==> src/rtl/cache_refill_ctrl.sv <==
// Miss-refill controller: fetches a 4-word line with sequential single-word reads
// and presents it to the cache as one fill pulse, stalling the pipeline meanwhile.
module cache_refill_ctrl #(
  parameter int DATA_WIDTH = 32,
  parameter int ADDR_WIDTH = 32
) (
  input  logic                  clk,
  input  logic                  rst,
  input  logic                  miss_req,
  input  logic [ADDR_WIDTH-1:0] miss_addr,
  output logic                  stall,
  output logic                  mem_rd_en,
  output logic [ADDR_WIDTH-1:0] mem_addr,
  input  logic [DATA_WIDTH-1:0] mem_rdata,
  input  logic                  mem_rvalid,
  output logic                  fill_valid,
  output logic [ADDR_WIDTH-7:0] fill_tag,
  output logic [1:0]            fill_set,
  output logic [DATA_WIDTH-1:0] d0,
  output logic [DATA_WIDTH-1:0] d1,
  output logic [DATA_WIDTH-1:0] d2,
  output logic [DATA_WIDTH-1:0] d3
);

  typedef enum logic [1:0] {IDLE, REQ, WAIT, DONE} state_e;

  state_e                  state_q;
  logic [1:0]              cnt_q;
  logic [ADDR_WIDTH-1:0]   base_q;
  logic [ADDR_WIDTH-1:0]   mem_addr_q;
  logic                    mem_rd_en_q;
  logic                    fill_valid_q;
  logic [DATA_WIDTH-1:0]   line_q [4];

  logic [ADDR_WIDTH-1:0]   line_base_d;
  logic [ADDR_WIDTH-1:0]   next_addr_d;
  logic [1:0]              cnt_inc;

  assign line_base_d = miss_addr & ~ADDR_WIDTH'(4'hF);
  assign cnt_inc     = cnt_q + 2'd1;
  // Offset stays below 16 on a 16-byte aligned base, so reads never leave the line.
  assign next_addr_d = base_q + ADDR_WIDTH'({cnt_inc, 2'b00});

  // NOTE: sequential state uses non-blocking assignments only, so every branch
  // below sees the pre-edge values of state_q, cnt_q and base_q.
  always_ff @(posedge clk or posedge rst) begin
    if (rst) begin
      state_q      <= IDLE;
      cnt_q        <= 2'd0;
      base_q       <= '0;
      mem_addr_q   <= '0;
      mem_rd_en_q  <= 1'b0;
      fill_valid_q <= 1'b0;
      // NOTE: the line words are only four flops, not a RAM, so they are reset
      // explicitly and read as zero until the first refill.
      for (int i = 0; i < 4; i++) line_q[i] <= '0;
    end else begin
      mem_rd_en_q  <= 1'b0;
      fill_valid_q <= 1'b0;
      case (state_q)
        IDLE: begin
          if (miss_req) begin
            base_q      <= line_base_d;
            cnt_q       <= 2'd0;
            mem_addr_q  <= line_base_d;
            mem_rd_en_q <= 1'b1;
            state_q     <= REQ;
          end
        end
        REQ: begin
          state_q <= WAIT;
        end
        WAIT: begin
          if (mem_rvalid) begin
            line_q[cnt_q] <= mem_rdata;
            if (cnt_q == 2'd3) begin
              fill_valid_q <= 1'b1;
              state_q      <= DONE;
            end else begin
              cnt_q       <= cnt_inc;
              mem_addr_q  <= next_addr_d;
              mem_rd_en_q <= 1'b1;
              state_q     <= REQ;
            end
          end
        end
        DONE: begin
          state_q <= IDLE;
        end
      endcase
    end
  end

  // Combinational so the pipeline freezes in the very cycle the miss appears.
  assign stall      = (state_q != IDLE) | miss_req;
  assign mem_rd_en  = mem_rd_en_q;
  assign mem_addr   = mem_addr_q;
  assign fill_valid = fill_valid_q;
  assign fill_tag   = base_q[ADDR_WIDTH-1:6];
  assign fill_set   = base_q[5:4];
  assign d0         = line_q[0];
  assign d1         = line_q[1];
  assign d2         = line_q[2];
  assign d3         = line_q[3];

endmodule

==> config.mk <==
export PLATFORM = asap7
export DESIGN_NAME = cache_refill_ctrl
export DESIGN_NICKNAME = d
export VERILOG_FILES = /design/src/rtl/cache_refill_ctrl.sv
export SDC_FILE = /design/constraint.sdc
export NUM_CORES = 1
export LEC_CHECK = 0
export ABC_CLOCK_PERIOD_IN_PS = 1670
export BUFFER_PORTS_ARGS = -buffer_cell BUFx2_ASAP7_75t_R
export CAP_MARGIN = 15
export CORE_MARGIN = 1
export CORE_UTILIZATION = 55
export CORNER = WC
export CTS_CLUSTER_DIAMETER = 40
export CTS_CLUSTER_SIZE = 10
export DETAILED_ROUTE_END_ITERATION = 10
export GPL_ROUTABILITY_DRIVEN = 1
export PLACE_DENSITY = 0.88
export REMOVE_ABC_BUFFERS = 1
export SYNTH_ARGS = -nofsm -noshare
export SYNTH_HDL_FRONTEND = slang
export SYNTH_SLANG_ARGS = --single-unit
==> constraint.sdc <==
# times in ps, capacitances in fF
create_clock -name clk -period 1670 [get_ports clk]
set_clock_uncertainty 15 [all_clocks]
set_input_delay 167 -clock clk [delete_from_list [all_inputs] [get_ports clk]]
set_output_delay 167 -clock clk [all_outputs]
set_load 1 [all_outputs]
==> asap7_excerpts/config.mk <==
# From asap7/config.mk (excerpt)
# The design's config.mk overrides what is set with ?=.
export DONT_USE_CELLS          = *x1p*_ASAP7* *xp*_ASAP7*
export DONT_USE_CELLS          += SDF* ICG*
export PLACE_DENSITY ?= 0.60
export MIN_ROUTING_LAYER       ?= M2
export MIN_CLK_ROUTING_LAYER   ?= M4
export MAX_ROUTING_LAYER       ?= M7
==> asap7_excerpts/tech.lef <==
# From asap7/lef/asap7_tech_1x_201209.lef (excerpt)
LAYER M2
  TYPE ROUTING ;
  DIRECTION HORIZONTAL ;
  WIDTH 0.018 ;
  PITCH 0.045 0.036 ;
END M2
LAYER M3
  TYPE ROUTING ;
  DIRECTION VERTICAL ;
  PITCH 0.036 ;
  WIDTH 0.018 ;
END M3
LAYER M4
  TYPE ROUTING ;
  DIRECTION HORIZONTAL ;
  PITCH 0.048 ;
  WIDTH 0.024 ;
END M4
LAYER M5
  TYPE ROUTING ;
  DIRECTION VERTICAL ;
  PITCH 0.048 ;
  WIDTH 0.024 ;
END M5
LAYER M6
  TYPE ROUTING ;
  DIRECTION HORIZONTAL ;
  PITCH 0.064 ;
  WIDTH 0.032 ;
END M6
LAYER M7
  TYPE ROUTING ;
  DIRECTION VERTICAL ;
  PITCH 0.064 ;
  WIDTH 0.032 ;
  TYPE ROUTING ;
  DIRECTION VERTICAL ;
END M7
# From asap7/lef/asap7sc7p5t_28_R_1x_220121a.lef (excerpt)
SITE asap7sc7p5t
  CLASS CORE ;
  SIZE 0.054 BY 0.270 ;
END asap7sc7p5t
==> asap7_excerpts/setRC.tcl <==
# From asap7/setRC.tcl (excerpt)
# Resistance in kohm and capacitance in fF, per um of wire. Final timing uses extracted values instead.
set_layer_rc -layer M2 -resistance 4.62311E-02 -capacitance 1.84542E-01
set_layer_rc -layer M3 -resistance 3.63251E-02 -capacitance 1.53955E-01
set_layer_rc -layer M4 -resistance 2.03083E-02 -capacitance 1.89434E-01
set_layer_rc -layer M5 -resistance 1.93005E-02 -capacitance 1.71593E-01
set_layer_rc -layer M6 -resistance 1.18619E-02 -capacitance 1.76146E-01
set_layer_rc -layer M7 -resistance 1.25311E-02 -capacitance 1.47030E-01
set_wire_rc -signal -resistance 3.23151E-02 -capacitance 1.73323E-01
set_wire_rc -clock -resistance 5.13971E-02 -capacitance 1.44549E-01
==> asap7_excerpts/cells.lib <==
/* An excerpt, not the whole library; the values are those that the flow read. It holds, for a
   selection of cell families, the type with the most total area after synthesis of the first run.
   Some cells of the worst setup path after synthesis of the first run are included. Some of that
   path's arcs have their delay table, in full. All files have the units and conditions of the
   first. Other cells, attributes and tables are omitted. */
/* asap7/lib/NLDM/asap7sc7p5t_AO_RVT_SS_nldm_211120.lib.gz */
library (asap7sc7p5t_AO_RVT_SS_nldm_211120) {
  delay_model : table_lookup;
  capacitive_load_unit (1,ff);
  leakage_power_unit : "1pW";
  time_unit : "1ps";
  voltage_unit : "1V";
  nom_temperature : 100;
  nom_voltage : 0.63;
  operating_conditions (PVT_0P63V_100C) {
    process : 1;
    temperature : 100;
    voltage : 0.63;
  }
  lu_table_template (delay_template_7x7_x1) {
    variable_1 : input_net_transition;
    variable_2 : total_output_net_capacitance;
  }
  cell (AO21x1_ASAP7_75t_R) {
    area : 0.08748;
    pin (Y) {
      direction : output;
      function : "(A1 * A2) + (B)";
      timing () {
        related_pin : "A1";
        timing_sense : positive_unate;
        timing_type : combinational;
        cell_rise (delay_template_7x7_x1) {
          index_1 ("5, 10, 20, 40, 80, 160, 320");
          index_2 ("0.72, 1.44, 2.88, 5.76, 11.52, 23.04, 46.08");
          values ( \
            "24.5304, 29.7503, 39.3674, 57.954, 94.8345, 168.413, 315.498", \
            "25.7857, 31.0087, 40.6244, 59.2217, 96.1066, 169.678, 316.783", \
            "28.2136, 33.4025, 43.0214, 61.6233, 98.5143, 172.119, 319.191", \
            "32.5675, 37.8214, 47.4855, 66.1337, 103.036, 176.653, 323.738", \
            "39.0299, 44.3527, 54.1674, 73.0159, 109.924, 183.499, 330.598", \
            "48.1095, 53.6806, 63.6344, 82.4647, 119.665, 193.247, 340.393", \
            "60.5537, 66.573, 76.9538, 95.9927, 133.193, 206.819, 354.409" \
          );
        }
      }
    }
    pin (A1) {
      direction : input;
      capacitance : 0.514506;
      rise_capacitance : 0.514506;
      fall_capacitance : 0.50706;
    }
    pin (A2) {
      direction : input;
      capacitance : 0.528252;
      rise_capacitance : 0.528014;
      fall_capacitance : 0.528252;
    }
    pin (B) {
      direction : input;
      capacitance : 0.529141;
      rise_capacitance : 0.525341;
      fall_capacitance : 0.529141;
    }
  }
}
/* asap7/lib/NLDM/asap7sc7p5t_INVBUF_RVT_SS_nldm_220122.lib.gz */
library (asap7sc7p5t_INVBUF_RVT_SS_nldm_211120) {
  lu_table_template (delay_template_7x7_x1) {
    variable_1 : input_net_transition;
    variable_2 : total_output_net_capacitance;
  }
  cell (BUFx3_ASAP7_75t_R) {
    area : 0.08748;
    pin (Y) {
      direction : output;
      function : "A";
      timing () {
        related_pin : "A";
        timing_sense : positive_unate;
        timing_type : combinational;
        cell_rise (delay_template_7x7_x1) {
          index_1 ("5, 10, 20, 40, 80, 160, 320");
          index_2 ("1.44, 2.88, 5.76, 11.52, 23.04, 46.08, 92.16");
          values ( \
            "21.6123, 25.3873, 32.0785, 44.7256, 69.5331, 118.873, 217.384", \
            "23.3848, 27.1437, 33.8478, 46.5008, 71.3093, 120.657, 219.173", \
            "27.1431, 30.8771, 37.5719, 50.2205, 75.0318, 124.384, 222.905", \
            "33.8486, 37.6256, 44.2903, 56.9299, 81.7746, 131.14, 229.669", \
            "43.5504, 47.4832, 54.324, 67.0602, 91.8163, 141.166, 239.709", \
            "57.0291, 61.3566, 68.4197, 81.1013, 105.991, 155.123, 253.688", \
            "75.1665, 80.082, 87.7301, 100.672, 125.284, 174.562, 273.628" \
          );
        }
      }
    }
    pin (A) {
      direction : input;
      capacitance : 0.587707;
      rise_capacitance : 0.587656;
      fall_capacitance : 0.587707;
    }
  }
  cell (INVx1_ASAP7_75t_R) {
    area : 0.04374;
    leakage_power () {
      value : 707.158;
    }
    pin (Y) {
      direction : output;
      function : "!A";
    }
    pin (A) {
      direction : input;
      capacitance : 0.578766;
      rise_capacitance : 0.578766;
      fall_capacitance : 0.578112;
    }
  }
}
/* asap7/lib/NLDM/asap7sc7p5t_OA_RVT_SS_nldm_211120.lib.gz */
library (asap7sc7p5t_OA_RVT_SS_nldm_211120) {
  cell (OA21x2_ASAP7_75t_R) {
    area : 0.10206;
    leakage_power () {
      value : 2495.68;
    }
    pin (Y) {
      direction : output;
      function : "(A1 * B) + (A2 * B)";
    }
    pin (A1) {
      direction : input;
      capacitance : 0.513005;
      rise_capacitance : 0.508331;
      fall_capacitance : 0.513005;
    }
    pin (A2) {
      direction : input;
      capacitance : 0.542924;
      rise_capacitance : 0.542924;
      fall_capacitance : 0.542145;
    }
    pin (B) {
      direction : input;
      capacitance : 0.531608;
      rise_capacitance : 0.531608;
      fall_capacitance : 0.525547;
    }
  }
}
/* asap7/lib/NLDM/asap7sc7p5t_SEQ_RVT_SS_nldm_220123.lib */
library (asap7sc7p5t_SEQ_RVT_SS_nldm_220123) {
  cell (DFFASRHQNx1_ASAP7_75t_R) {
    area : 0.37908;
    leakage_power () {
      value : 4004.39;
    }
    pin (QN) {
      direction : output;
      function : "IQN";
    }
    pin (CLK) {
      direction : input;
      capacitance : 0.433982;
      rise_capacitance : 0.433982;
      fall_capacitance : 0.433396;
    }
    pin (D) {
      direction : input;
      capacitance : 0.527811;
      rise_capacitance : 0.527811;
      fall_capacitance : 0.521693;
    }
    pin (RESETN) {
      direction : input;
      capacitance : 0.704025;
      rise_capacitance : 0.704025;
      fall_capacitance : 0.701066;
    }
    pin (SETN) {
      direction : input;
      capacitance : 1.02641;
      rise_capacitance : 1.02641;
      fall_capacitance : 1.0259;
    }
    ff (IQN,IQNN) {
      clear : "!SETN";
      clocked_on : "CLK";
      next_state : "!D";
      preset : "!RESETN";
    }
  }
}
# [Yosys cells after proc, flatten, opt, wreduce, memory -nomap -nowiden]
# Cells that the tools add are included.
[word_totals] regBits=194 in_bits=68 output_inout_bits=191 elab_cells=53
[classes] addsub=2 magnitude_cmp=2 n_eq_ne=7 n_mux=22 bitwise_logic=2 n_reduce_logical=8
[ops] op="128-bit bitwise mux" n=1
[ops] op="32-bit 2-to-1 mux" n=4
[ops] op="32-bit demux with 2-bit select" n=1
[ops] op="32-bit case mux with 2 select lines" n=1
[ops] op="32-bit by 4-bit adder with 32-bit output" n=1
[ops] op="2-bit 2-to-1 mux" n=6
[ops] op="2-bit case mux with 4 select lines" n=1
[ops] op="2-bit == test, second input constant" n=3
[ops] op="1-bit 2-to-1 mux" n=6
[ops] op="2-bit inequality test, second input constant" n=3
[ops] op="2-bit AND reduction" n=3
[ops] op="2-bit case mux with 2 select lines" n=1
[ops] op="4-bit AND reduction" n=1
[ops] op="2-bit nonzero test" n=2
[ops] op="3-bit >= comparator, second input constant" n=1
[ops] op="3-bit by 1-bit less-than comparator with 1-bit output, second input constant" n=1
[ops] op="2-bit inverter with 3-bit output" n=1
[ops] op="2-bit by 1-bit adder with 2-bit output, second input constant" n=1
[ops] op="2-bit by 1-bit == test with 1-bit output, second input constant" n=1
[ops] op="2-bit zero test" n=1
[ops] op="1-bit case mux with 2 select lines" n=1
[ops] op="1-bit logical AND" n=1
[ops] op="1-bit OR" n=1

# [Logic depth before layout (Yosys ltp)]
# Gate-level depths: netlist of the first run.
[logic_depth] depth_word=6 mapped_depth=6 depth_no_buf=3

# [Least setup slack after synthesis of the first run]
# No wires, ideal clock.
[synth_timing] path_kind="input-to-reg" from="input port mem_rvalid" to="register line_q (netlist bit d2[0])" setup_ps=34.1 t_arrival_ps=372.4 required_time_ps=1620.9 path_slack_ps=1248.4 cell_stages=6 n_path_buf=3 path_cell_list="BUFx6f > AND3x1 > BUFx6f > BUFx3 > AO21x1 > OA21x2"
[synth_via] elab_chain_cells=1
[synth_rtl] item="start: declaration" line_no="15" source="input logic mem_rvalid,"
[synth_rtl] item="2-bit AND reduction (no line)"
[synth_rtl] item="end signal: indexed assignment" line_no="75" source="line_q[cnt_q] <= mem_rdata;"
[synth_rtl] item="end: declaration" line_no="33" source="logic [DATA_WIDTH-1:0] line_q [4];"
# Every way passes these cells.
# A chain may end at the register's enable or synchronous reset.

# [Final worst setup path of the first run]
[layout_timing] from="register state_q[1]" to="register line_q (netlist bit d2[13])"
[layout_via] elab_chain_cells=2
[layout_rtl] item="start: declaration" line_no="27" source="state_e state_q;"
[layout_rtl] item="start signal: assignment" line_no="48" source="state_q <= IDLE;"
[layout_rtl] item="start signal: assignment" line_no="67" source="state_q <= REQ;"
[layout_rtl] item="start signal: assignment" line_no="71" source="state_q <= WAIT;"
[layout_rtl] item="2-bit == test" line_no="60" source="case (state_q)"
[layout_rtl] item="2-bit AND reduction (no line)"
# Every way passes these cells.

# [The excerpt's cells in the synthesized netlist of the first run]
[synth_cells_by_type] cell="DFFASRHQNx1" n=190 area_um2=72.025
[synth_cells_by_type] cell="OA21x2" n=125 area_um2=12.758
[synth_cells_by_type] cell="INVx1" n=219 area_um2=9.579
[synth_cells_by_type] cell="AO21x1" n=36 area_um2=3.149
[synth_cells_by_type] cell="BUFx3" n=15 area_um2=1.312
[synth_cells_by_type] cell="types not in the excerpt (28)" n=335 area_um2=35.954
[synth_cells_by_type] cell="all cells" n=920 area_um2=134.778

# [Slew, load and delay along the worst setup path after synthesis of the first run]
# No wires, ideal clock.
[synth_launch] path_kind="input-to-reg" input_arrival_ps=167.0
[synth_path_arcs] cell="BUFx6f" pins="A to Y" edges="rise to rise" input_slew_ps=0.0 output_load_fF=6.00 arc_delay_ps=22.6
[synth_path_arcs] cell="AND3x1" pins="C to Y" edges="rise to rise" input_slew_ps=20.4 output_load_fF=2.04 arc_delay_ps=47.7
[synth_path_arcs] cell="BUFx6f" pins="A to Y" edges="rise to rise" input_slew_ps=39.5 output_load_fF=7.23 arc_delay_ps=38.0
[synth_path_arcs] cell="BUFx3" pins="A to Y" edges="rise to rise" input_slew_ps=23.9 output_load_fF=5.15 arc_delay_ps=37.5
[synth_path_arcs] cell="AO21x1" pins="A1 to Y" edges="rise to rise" input_slew_ps=30.7 output_load_fF=0.53 arc_delay_ps=29.2
[synth_path_arcs] cell="OA21x2" pins="B to Y" edges="rise to rise" input_slew_ps=15.7 output_load_fF=0.53 arc_delay_ps=30.5
[synth_capture] t_arrival_ps=372.4 required_time_ps=1620.9 path_slack_ps=1248.4

==> results of run 1 <==
registers in the layout, summed over array words and instances (netlist names), 2 cells and up:
register  cells
d0           32
d1           32
d2           32
d3           32
mem_addr     29
base_q       28
state_q       2
per-layer routing:
layer	GRT usage (%)	share of wire [%]
M7	0	0
M6	0	0
M5	4.73	6.1
M4	4.30	15
M3	25.6	49
M2	27.7	30
power breakdown:
group / internal [mW] / switching (mW)
clock: 0.0422 / 0.0450
sequential: 0.179 / 0.0216
combinational: 0.120 / 0.126
worst max-delay path, stage by stage (launching register included):
cell                     delay [ps]
DFFASRHQNx1_ASAP7_75t_R         169
BUFx2_ASAP7_75t_R               135
NOR2x2_ASAP7_75t_R              139
NAND2x1_ASAP7_75t_R             132
BUFx2_ASAP7_75t_R               115
OA21x2_ASAP7_75t_R               57
cells by family (layout without fill, tap and decap cells):
logic type             count (synthesis)  count (layout)
buffers and inverters                307             522
AOI/OAI and AO/OA                    224             224
and+or+nand+nor                      197             197
DFF                                  190             190
other                                  2             192
synth_stat cells (2+ instances only):
cell,number,area [sq um]
INVx1_ASAP7_75t_R,219,9.58
DFFASRHQNx1_ASAP7_75t_R,190,72.0
OA21x2_ASAP7_75t_R,125,12.8
AND4x1_ASAP7_75t_R,59,6.02
BUFx2_ASAP7_75t_R,44,3.21
AO21x1_ASAP7_75t_R,36,3.15
OR4x1_ASAP7_75t_R,33,3.37
AOI21x1_ASAP7_75t_R,32,3.73
OR5x1_ASAP7_75t_R,32,3.73
AND2x2_ASAP7_75t_R,30,2.62
OR2x2_ASAP7_75t_R,30,2.62
AO221x1_ASAP7_75t_R,27,3.94
BUFx6f_ASAP7_75t_R,16,2.33
BUFx3_ASAP7_75t_R,15,1.31
BUFx12f_ASAP7_75t_R,6,1.57
AND3x1_ASAP7_75t_R,4,0.350
BUFx4f_ASAP7_75t_R,3,0.350
INVx2_ASAP7_75t_R,3,0.175
OR3x1_ASAP7_75t_R,2,0.175
how the worst max path moves through the flow:
stage / from / end / slack, ps / cells after the start
final: state_q[1]$_DFFE_PP0P_ / d2[13]$_DFFE_PP0P_ / 864 / 5
after global routing: state_q[1]$_DFFE_PP0P_ / d2[31]$_DFFE_PP0P_ / 834 / 5
after CTS: state_q[1]$_DFFE_PP0P_ / d2[9]$_DFFE_PP0P_ / 878 / 5
after detailed placement: state_q[1]$_DFFE_PP0P_ / d2[1]$_DFFE_PP0P_ / 883 / 5
after global placement: state_q[1]$_DFFE_PP0P_ / d2[1]$_DFFE_PP0P_ / 881 / 5
after floorplan: rst / base_q[10]$_DFFE_PP0P_ / 572 / 1
layout make-up:
cell class	count	area (sq um)
clock inverters	13	2.60
inverters	223	9.90
tie cells	192	8.40
fillers	1187	76.5
flip-flops and latches	190	72.0
repair buffers	267	19.6
well taps	114	3.32
clock buffers	19	3.78
multi-input cells	421	44.0
==> impl_results.md, run 1 <==
* Endpoint, Worst Hold: d2[28]$_DFFE_PP0P_
* Clock latency reported for the late side of the worst-skew pair at 126 ps
* Die Ht at 17.7 microns
* Count of endpoints failing setup in the final report at 0
* Portion of the post-synthesis area used by sequential elements at 53.4%
* Share of the cycle needed by the critical path after routing at 48.3%
* Number of buffers created by CTS at 17
* Result of the run: complete, no violations
* Starting Density at 56.1%
* Compound-gate portion of the synthesized area at 17.9%
* Post-CTS sizing at 0
* Amount of wire on M3 after detailed routing at 1.61 mm
* Worst r2r path cells at 5
* Buffers on Ports at 252
* Top FF cell, synth: DFFASRHQNx1_ASAP7_75t_R
* Drt first-iter violations at 267
* Maximum operating frequency at 1240 MHz
* First-pass GRT wire length at 4.96 mm
* Average detailed-routed wire length per instance at 2.27 microns
* M4 wirelength from detailed routing at 493 microns
* Power Density at 3270 nW/um^2
* Total chip power at 0.535 mW
* Worst ir drop on vdd at 1650 uV
* Critical path arrival at 885 ps
* Final count of hold timing violations at 0
* Slew Limit Fails at 0
* Post-Route Setup TNS at 0 ps
* Post-synthesis xor/xnor area fraction at 0%
* Reg clk slew, reported paths at 31 ps
* Total number of vias at 10.4k
* Dominant combinational cell family by area after synthesis: compound AO/OA/AOI/OAI gates
* Residual DRC count at 0
* Slew at the pin closest to its max-slew limit at 282 ps
* Remaining antenna violation count at 0
* CP endpoint kind: flip-flop
* Floorplan die width at 17.7 microns
* Net count of the finished layout at 1380
* Length of routed wiring on M2 at 973 microns
* Number of rows created at floorplan at 57
* Cts hold-fix bufs at 0
* Post-CTS repair timing setup buffer count at 0
* Pin count of the biggest net entering global routing at 93
* Number of standard cells in the layout, taps in and fillers out at 1439
* Slew margin rel. at 11.7%
* Min-delay worst type: in -> reg
* Post-synth cell types at 33
* Setup slack after layout at 864 ps
* Sum of routed wire length over all layers at 3.27 mm
* Max-cap violation count at 0
* Number of register bits inferred by synthesis at 190
* Critical path launch point type: flip-flop
* Post-DP HPWL at 2.18 mm
* Root Buffer Master: BUFx4_ASAP7_75t_R
* Proportion of layout cells with a drive suffix above 1 at 37.3%
* Area of all placed cells without fillers at 164 sq um
* Worst setup path class: reg -> reg
* Average instance area after synthesis at 0.146 sq um
* Total number of yosys warnings at 1
* Most used cells in the layout excluding fill and tap cells: 264 x BUFx2_ASAP7_75t_R, 218 x INVx1_ASAP7_75t_R, 190 x DFFASRHQNx1_ASAP7_75t_R, 190 x TIEHIx1_ASAP7_75t_R, 125 x OA21x2_ASAP7_75t_R
* Number of instances in the synthesized netlist at 920
* Number of I/O pins at 259
* CTS tree: built
* Data required time at the worst endpoint at 1748 ps
* Most common cell after layout, fill and taps aside: BUFx2_ASAP7_75t_R
* Simple-gate portion of the synthesized area at 14.8%
* Worst r2r dst: d2[13]$_DFFE_PP0P_
* Final core occ at 68.1%
* Antenna diode count at 0
* Min-delay src: mem_rdata[28]
* DP Worst Slack at 883 ps
* Crit Reg-Reg Startpoint: state_q[1]$_DFFE_PP0P_
* Fraction of registers with async set/reset at 100%
* Std-Cell Core Area at 240 sq um
* Post-route worst hold slack at 60.0 ps
* Via/cell ratio at 7.23
* Layout overhead on the synthesized area at 21.4%
* Share of synthesized cell area in full adder, half adder and majority cells at 0%
* Syn Std Cell Area at 135 sq um
* Number of global-route vias before repair at 9609
* Slack of the worst reg-to-reg path at 864 ps
* Die footprint at 312 sq um
* Gr ovfl total at 0
* Total clock sinks at 190
* Unrepaired setup endpoints after global routing: no
* Worst Hold Depth at 2
* Count of TritonRoute iterations in the first routing pass at 4
* Critical path peak fanout at 34
* Min cycle time layout at 806 ps
* Final Wtd Congestion at 0.569
* Post-place instance area at 157 sq um
* Total track usage at 12.6%
* Number of instances in the placed design at 1407
* Leak pwr at 1510 nW
* Clk buf depth at 2
* Depth of the CTS H-tree at 4
Note: power is estimated with default switching activity, not from simulation.
==> run 2, diff against run 1 <==
ABC_AREA = 1   (was default)
ABC_CLOCK_PERIOD_IN_PS = 785   (was 1670)
CORE_UTILIZATION = 54   (was 55)
clock period = 785 ps   (was 1670 ps; I/O delays follow)
==> impl_results.md, run 2 <==
* Depth of the CTS H-tree at 4
* Max-cap violation count at 0
* Sum of routed wire length over all layers at 2.89 mm
* Min cycle time layout at 613 ps
* Clk buf depth at 2
* Worst Hold Depth at 4
* Number of global-route vias before repair at 9187
* Reg clk slew, reported paths at 29 ps
* Worst setup path class: reg -> reg
* Residual DRC count at 0
* Post-CTS sizing at 0
* Number of standard cells in the layout, taps in and fillers out at 1540
* Most used cells in the layout excluding fill and tap cells: 354 x BUFx2_ASAP7_75t_R, 194 x INVx1_ASAP7_75t_R, 190 x DFFASRHQNx1_ASAP7_75t_R, 190 x TIEHIx1_ASAP7_75t_R, 189 x OAI21x1_ASAP7_75t_R
* Post-route worst hold slack at 4.47 ps
* Slew margin rel. at 12.4%
* Worst r2r path cells at 7
* Final Wtd Congestion at 0.549
* Slack of the worst reg-to-reg path at 172 ps
* Result of the run: complete, no violations
* Leading cell types by total area after synthesis: DFFASRHQNx1_ASAP7_75t_R 55%, OAI21x1_ASAP7_75t_R 17%, NAND2x1_ASAP7_75t_R 8.9%, INVx1_ASAP7_75t_R 6.6%, AO21x1_ASAP7_75t_R 4.0%
* Total clock sinks at 190
* Cell accounting for the most synthesized area: DFFASRHQNx1_ASAP7_75t_R
* CP Cell Sequence: INVx2, NOR2x2, NAND2x2, NOR2x2, BUFx5, NAND2x1, OAI21x1
* Share of the cycle needed by the critical path after routing at 78.1%
* Unrepaired setup endpoints after global routing: no
* Remaining antenna violation count at 0
* Fraction of registers with async set/reset at 100%
* Top FF cell, synth: DFFASRHQNx1_ASAP7_75t_R
* Slew at the pin closest to its max-slew limit at 280 ps
* Floorplan die width at 17.5 microns
* Worst r2r dst: d2[19]$_DFFE_PP0P_
* Maximum operating frequency at 1630 MHz
* Worst ir drop on vdd at 2490 uV
* Drt first-iter violations at 176
* Critical path's slowest cell: DFFASRHQNx1_ASAP7_75t_R
* Average detailed-routed wire length per instance at 1.87 microns
* Total number of yosys warnings at 1
* Std-Cell Core Area at 239 sq um
* Gr ovfl total at 0
* Final-layout fill cell count at 1033
* Clock latency reported for the late side of the worst-skew pair at 126 ps
* Number of register bits inferred by synthesis at 190
* Critical path launch point type: flip-flop
* Total track usage at 11.5%
* Buffers on Ports at 252
* Net count of the finished layout at 1481
* Die footprint at 307 sq um
* CTS tree: built
* Most used standard cells in the synthesized netlist: 196 x INVx1_ASAP7_75t_R, 190 x DFFASRHQNx1_ASAP7_75t_R, 189 x OAI21x1_ASAP7_75t_R
* Most frequent cell after synthesis: INVx1_ASAP7_75t_R
* Area share of the leading cell type in the synthesized netlist at 55.3%
* Number of I/O pins at 259
* Portion of the post-synthesis area used by sequential elements at 55.3%
* Total number of vias at 9625
* Maximum cell stage delay along the critical path at 124 ps
* Setup slack after layout at 172 ps
* Post-DP HPWL at 2.03 mm
* Layout overhead on the synthesized area at 31.4%
* DP Worst Slack at 178 ps
* Critical path arrival at 688 ps
* Power Density at 6410 nW/um^2
* Count of TritonRoute iterations in the first routing pass at 4
* Proportion of layout cells with a drive suffix above 1 at 28.5%
* Post-CTS repair timing setup buffer count at 0
* Number of buffers created by CTS at 17
* First-pass GRT wire length at 4.58 mm
* Min-delay worst type: in -> reg
* Most common cell after layout, fill and taps aside: BUFx2_ASAP7_75t_R
* Crit Reg-Reg Startpoint: state_q[0]$_DFFE_PP0P_
* Number of rows created at floorplan at 57
* Leak pwr at 1550 nW
* Most frequent cell on the critical path: NOR2x2_ASAP7_75t_R
* Antenna diode count at 0
* Post-synth cell types at 18
* Data required time at the worst endpoint at 860 ps
* Startpoint of the most critical setup path: state_q[0]$_DFFE_PP0P_
* Total chip power at 1.10 mW
* Min-delay src: mem_rdata[7]
* Average instance area after synthesis at 0.147 sq um
* Via/cell ratio at 6.25
* Die Ht at 17.5 microns
* Final count of hold timing violations at 0
* CP endpoint kind: flip-flop
* Number of instances in the placed design at 1408
* Count of endpoints failing setup in the final report at 0
* Starting Density at 54.6%
* Pin count of the biggest net entering global routing at 73
* Number of instances in the synthesized netlist at 887
* Critical path peak fanout at 28
* Root Buffer Master: BUFx4_ASAP7_75t_R
* Slew Limit Fails at 0
* Syn Std Cell Area at 130 sq um
* Endpoint, Worst Hold: d2[7]$_DFFE_PP0P_
## run 2: cell types whose count changed after synthesis, sizes merged, moves of 33 or more
cell	before	now
OAI21	1	189
OA21	125	0
OR4	33	0
AND4	60	0
NAND2	2	134
BUF	84	49
NOR2	2	62
## run 2: report_power, final
| part | switching [mW] | total, mW | internal [mW] |
|---|---|---|---|
| Sequential | 0.0797 | 0.468 | 0.388 |
| Combinational | 0.242 | 0.449 | 0.206 |
| Clock | 0.0948 | 0.180 | 0.0854 |
| Total | 0.416 | 1.10 | 0.680 |
## run 2: worst max-delay path by stage
stage,to,depth (start not counted)
floorplan,base_q[10]$_DFFE_PP0P_,1
global placement,d2[5]$_DFFE_PP0P_,7
detailed placement,d2[5]$_DFFE_PP0P_,7
CTS,d2[14]$_DFFE_PP0P_,7
global route,d2[5]$_DFFE_PP0P_,7
finish,d2[19]$_DFFE_PP0P_,7
## run 2: repair_timing
item | CTS | global route
endpoints found under the setup margin | 0 | 0
hold buffers | 90 | 10
endpoints found under the hold margin | 203 | 16
## run 2: kinds of logic (layout without fill, tap and decap cells)
logic type / after synthesis / after routing / share of synthesized area [%]
AND/OR/NAND/NOR: 200 / 200 / 13.8
other: 2 / 192 / 0.0671
AO/OA/AOI/OAI: 249 / 249 / 21.0
flip-flops: 190 / 190 / 55.3
buffers and inverters: 246 / 595 / 9.88
## run 2: stage by stage
| step | utilization [%] | TNS (ps) | instance area, sq um |
|---|---|---|---|
| after floorplan | - | -47877 | 134 |
| after global placement | 66.1 | 0 | 158 |
| after detailed placement | 66.1 | 0 | 158 |
| after CTS | 71.5 | 0 | 171 |
| after global routing | 71.8 | 0 | 171 |
| final | 71.8 | 0 | 171 |
## run 2: routing by layer
metal	wire [microns]	share of wire, %	vias up	track usage (%)
M1	-	-	3537	-
M2	866	30	5161	24.7
M3	1500	52	766	24.0
M4	390	14	161	4.44
M5	132	4.6	0	3.37
M6	0	0	0	0
M7	0	0	-	0
## run 2: worst max-delay path: cells and delay by family (launching register included)
family                 cells  cell delay, ps
buffers and inverters      2             142
AO/OA/AOI/OAI              1              17
flip-flops                 1             124
AND/OR/NAND/NOR            4             267
## run 2: area by class of cell
type / instances / area [sq um] / area share, %
repair buffers: 366 / 27.2 / 15.9
tie cells: 192 / 8.40 / 4.90
well taps: 114 / 3.32 / 1.94
inverters: 197 / 8.69 / 5.07
multi-input cells: 449 / 45.3 / 26.5
clock buffers: 18 / 3.57 / 2.09
flip-flops and latches: 190 / 72.0 / 42.0
clock inverters: 14 / 2.78 / 1.63
==> run 3, diff against run 2 <==
ABC_AREA = 0   (was 1)
ABC_CLOCK_PERIOD_IN_PS = 520   (was 785)
CORE_UTILIZATION = 49   (was 54)
PLACE_DENSITY = 0.84   (was 0.88)
clock period = 520 ps   (was 785 ps; I/O delays follow)
==> impl_results.md, run 3 (synthesis gave the netlist of run 1 again) <==
* Sw Ratio at 35.8%
* Worst r2r path cells at 7
* CP Cell Sequence: BUFx3, BUFx3, NAND3x1, BUFx3, AND2x2, AO221x1, BUFx2
* Min-delay worst type: in -> reg
* Number of rows created at floorplan at 61
* Critical path peak fanout at 34
* Number of I/O pins at 259
* Critical path arrival at 581 ps
* Critical path's slowest cell: DFFASRHQNx1_ASAP7_75t_R
* Startpoint of the most critical setup path: state_q[1]$_DFFE_PP0P_
* Area of all placed cells without fillers at 177 sq um
* Total number of vias at 11.3k
* Slew Limit Fails at 0
* Total track usage at 12.5%
* Post-place instance area at 159 sq um
* Min-delay src: mem_rdata[15]
* Total chip power at 1.75 mW
* Min cycle time layout at 504 ps
* Design internal power at 1.12 mW
* Switching power total at 0.624 mW
* Layout overhead on the synthesized area at 31.0%
* Slew at the pin closest to its max-slew limit at 256 ps
* Final core occ at 64.9%
* Crit-path leading delay family: buffers and inverters
* Starting Density at 49.5%
* CP endpoint kind: flip-flop
* Power Density at 9890 nW/um^2
* Depth of the CTS H-tree at 4
* Maximum cell stage delay along the critical path at 118 ps
* Gr ovfl total at 0
* Worst ir drop on vdd at 6350 uV
* Clk buf depth at 2
* Proportion of layout cells with a drive suffix above 1 at 44.7%
* Root Buffer Master: BUFx4_ASAP7_75t_R
* Worst setup path class: reg -> reg
* Std-Cell Core Area at 272 sq um
* Result of the run: complete, no violations
* Remaining antenna violation count at 0
* Reg clk slew, reported paths at 27 ps
* Number of buffers created by CTS at 17
* Die footprint at 345 sq um
* Pin count of the biggest net entering global routing at 68
* Max-cap violation count at 0
* Via/cell ratio at 6.98
* Final count of hold timing violations at 0
* Most used cells in the layout excluding fill and tap cells: 428 x BUFx2_ASAP7_75t_R, 218 x INVx1_ASAP7_75t_R, 190 x DFFASRHQNx1_ASAP7_75t_R, 190 x TIEHIx1_ASAP7_75t_R, 125 x OA21x2_ASAP7_75t_R
* Final Wtd Congestion at 0.548
* Average detailed-routed wire length per instance at 2.25 microns
* Worst Hold Depth at 4
* First-pass GRT wire length at 5.47 mm
* Part of the power in combinational logic at 48.2%
* Slack of the worst reg-to-reg path at 16 ps
* Post-DP HPWL at 2.32 mm
* Residual DRC count at 0
* Count of TritonRoute iterations in the first routing pass at 4
* Number of cells on the critical path at 7
* Unrepaired setup endpoints after global routing: no
* Number of global-route vias before repair at 10.4k
* Power share of the clock group at 15.1%
* Clock latency reported for the late side of the worst-skew pair at 127 ps
* Data required time at the worst endpoint at 597 ps
* Leak pwr at 1710 nW
* Floorplan die width at 18.6 microns
* Maximum operating frequency at 1990 MHz
* Die Ht at 18.6 microns
* Critical path launch point type: flip-flop
* Antenna diode count at 0
* Endpoint, Worst Hold: d2[15]$_DFFE_PP0P_
* Most frequent cell on the critical path: BUFx3_ASAP7_75t_R
* Worst path buffer plus inverter count at 4
* CTS tree: built
* Total clock sinks at 190
* Slew margin rel. at 19.9%
* Most common cell after layout, fill and taps aside: BUFx2_ASAP7_75t_R
* Buffers on Ports at 252
* Relative contribution of sequential cells to total power at 36.7%
* Worst r2r dst: mem_addr[10]$_DFFE_PP0P_
* Sum of routed wire length over all layers at 3.66 mm
* Share of the cycle needed by the critical path after routing at 96.9%
* Drt first-iter violations at 312
* Net count of the finished layout at 1560
* Crit Reg-Reg Startpoint: state_q[1]$_DFFE_PP0P_
* Count of endpoints failing setup in the final report at 0
## run 3: cell types whose count changed in the layout (fill, tap and decap cells not counted), sizes merged, moves of 30 or more
cell	delta
OAI21	-188
NAND2	-132
OA21	+125
BUF	+85
AND4	+60
NOR2	-60
OR4	+33
OR5	+32
AOI21	+31
AND2	+30
OR2	+30
## run 3: layer usage
metal / routed length [microns] / track usage [%]
M7: 0 / 0
M6: 0 / 0
M5: 124 / 2.80
M4: 633 / 5.71
M3: 1820 / 26.2
M2: 1080 / 26.5
## run 3: area by class of cell
cell class	count	area, sq um
repair buffers	447	33.4
clock buffers	22	4.10
inverters	223	9.90
clock inverters	9	1.15
multi-input cells	421	44.0
fillers	1277	95.6
flip-flops and latches	190	72.0
tie cells	192	8.40
well taps	122	3.56
## run 3: timing repair
item	4_1_cts	5_1_grt
endpoints found under the setup margin	2	2
hold buffers	132	28
endpoints found under the hold margin	247	28
setup buffers	0	1
resized for setup	7	3
## run 3: how the worst max path moves through the flow
stage	endpoint	slack, ps
6_report	mem_addr[10]$_DFFE_PP0P_	16
5_1_grt	mem_addr[10]$_DFFE_PP0P_	5
4_1_cts	mem_addr[3]	3
3_5_place_dp	d1[7]$_DFFE_PP0P_	55
3_3_place_gp	d1[7]$_DFFE_PP0P_	61
2_1_floorplan	base_q[10]$_DFFE_PP0P_	-463
## run 3: power by group through the flow
stage	Clock (mW)	Sequential, mW	Combinational [mW]
after floorplan	0	0.672	0.488
after global placement	0	0.644	0.794
after detailed placement	0	0.647	0.804
after CTS	0.264	0.641	0.827
after global routing	0.273	0.648	0.880
final	0.263	0.641	0.842
## run 3: stage by stage
stage / TNS [ps] / setup WS [ps] / hold WS [ps] / cells
4_1_cts: 0 / 3.09 / 0.0547 / 1597
3_5_place_dp: 0 / 55.2 / 69.0 / 1434
6_report: 0 / 16.4 / 3.83 / 1626
5_1_grt: 0 / 5.49 / -0.124 / 1626
3_3_place_gp: 0 / 60.9 / 68.5 / 1434
2_1_floorplan: -125789 / -463 / 51.8 / 1026
## run 3: worst min-delay path, cell delays in order
cell and delay [ps]:
BUFx2_ASAP7_75t_R 23, BUFx2_ASAP7_75t_R 32, BUFx2_ASAP7_75t_R 30, OA21x2_ASAP7_75t_R 35
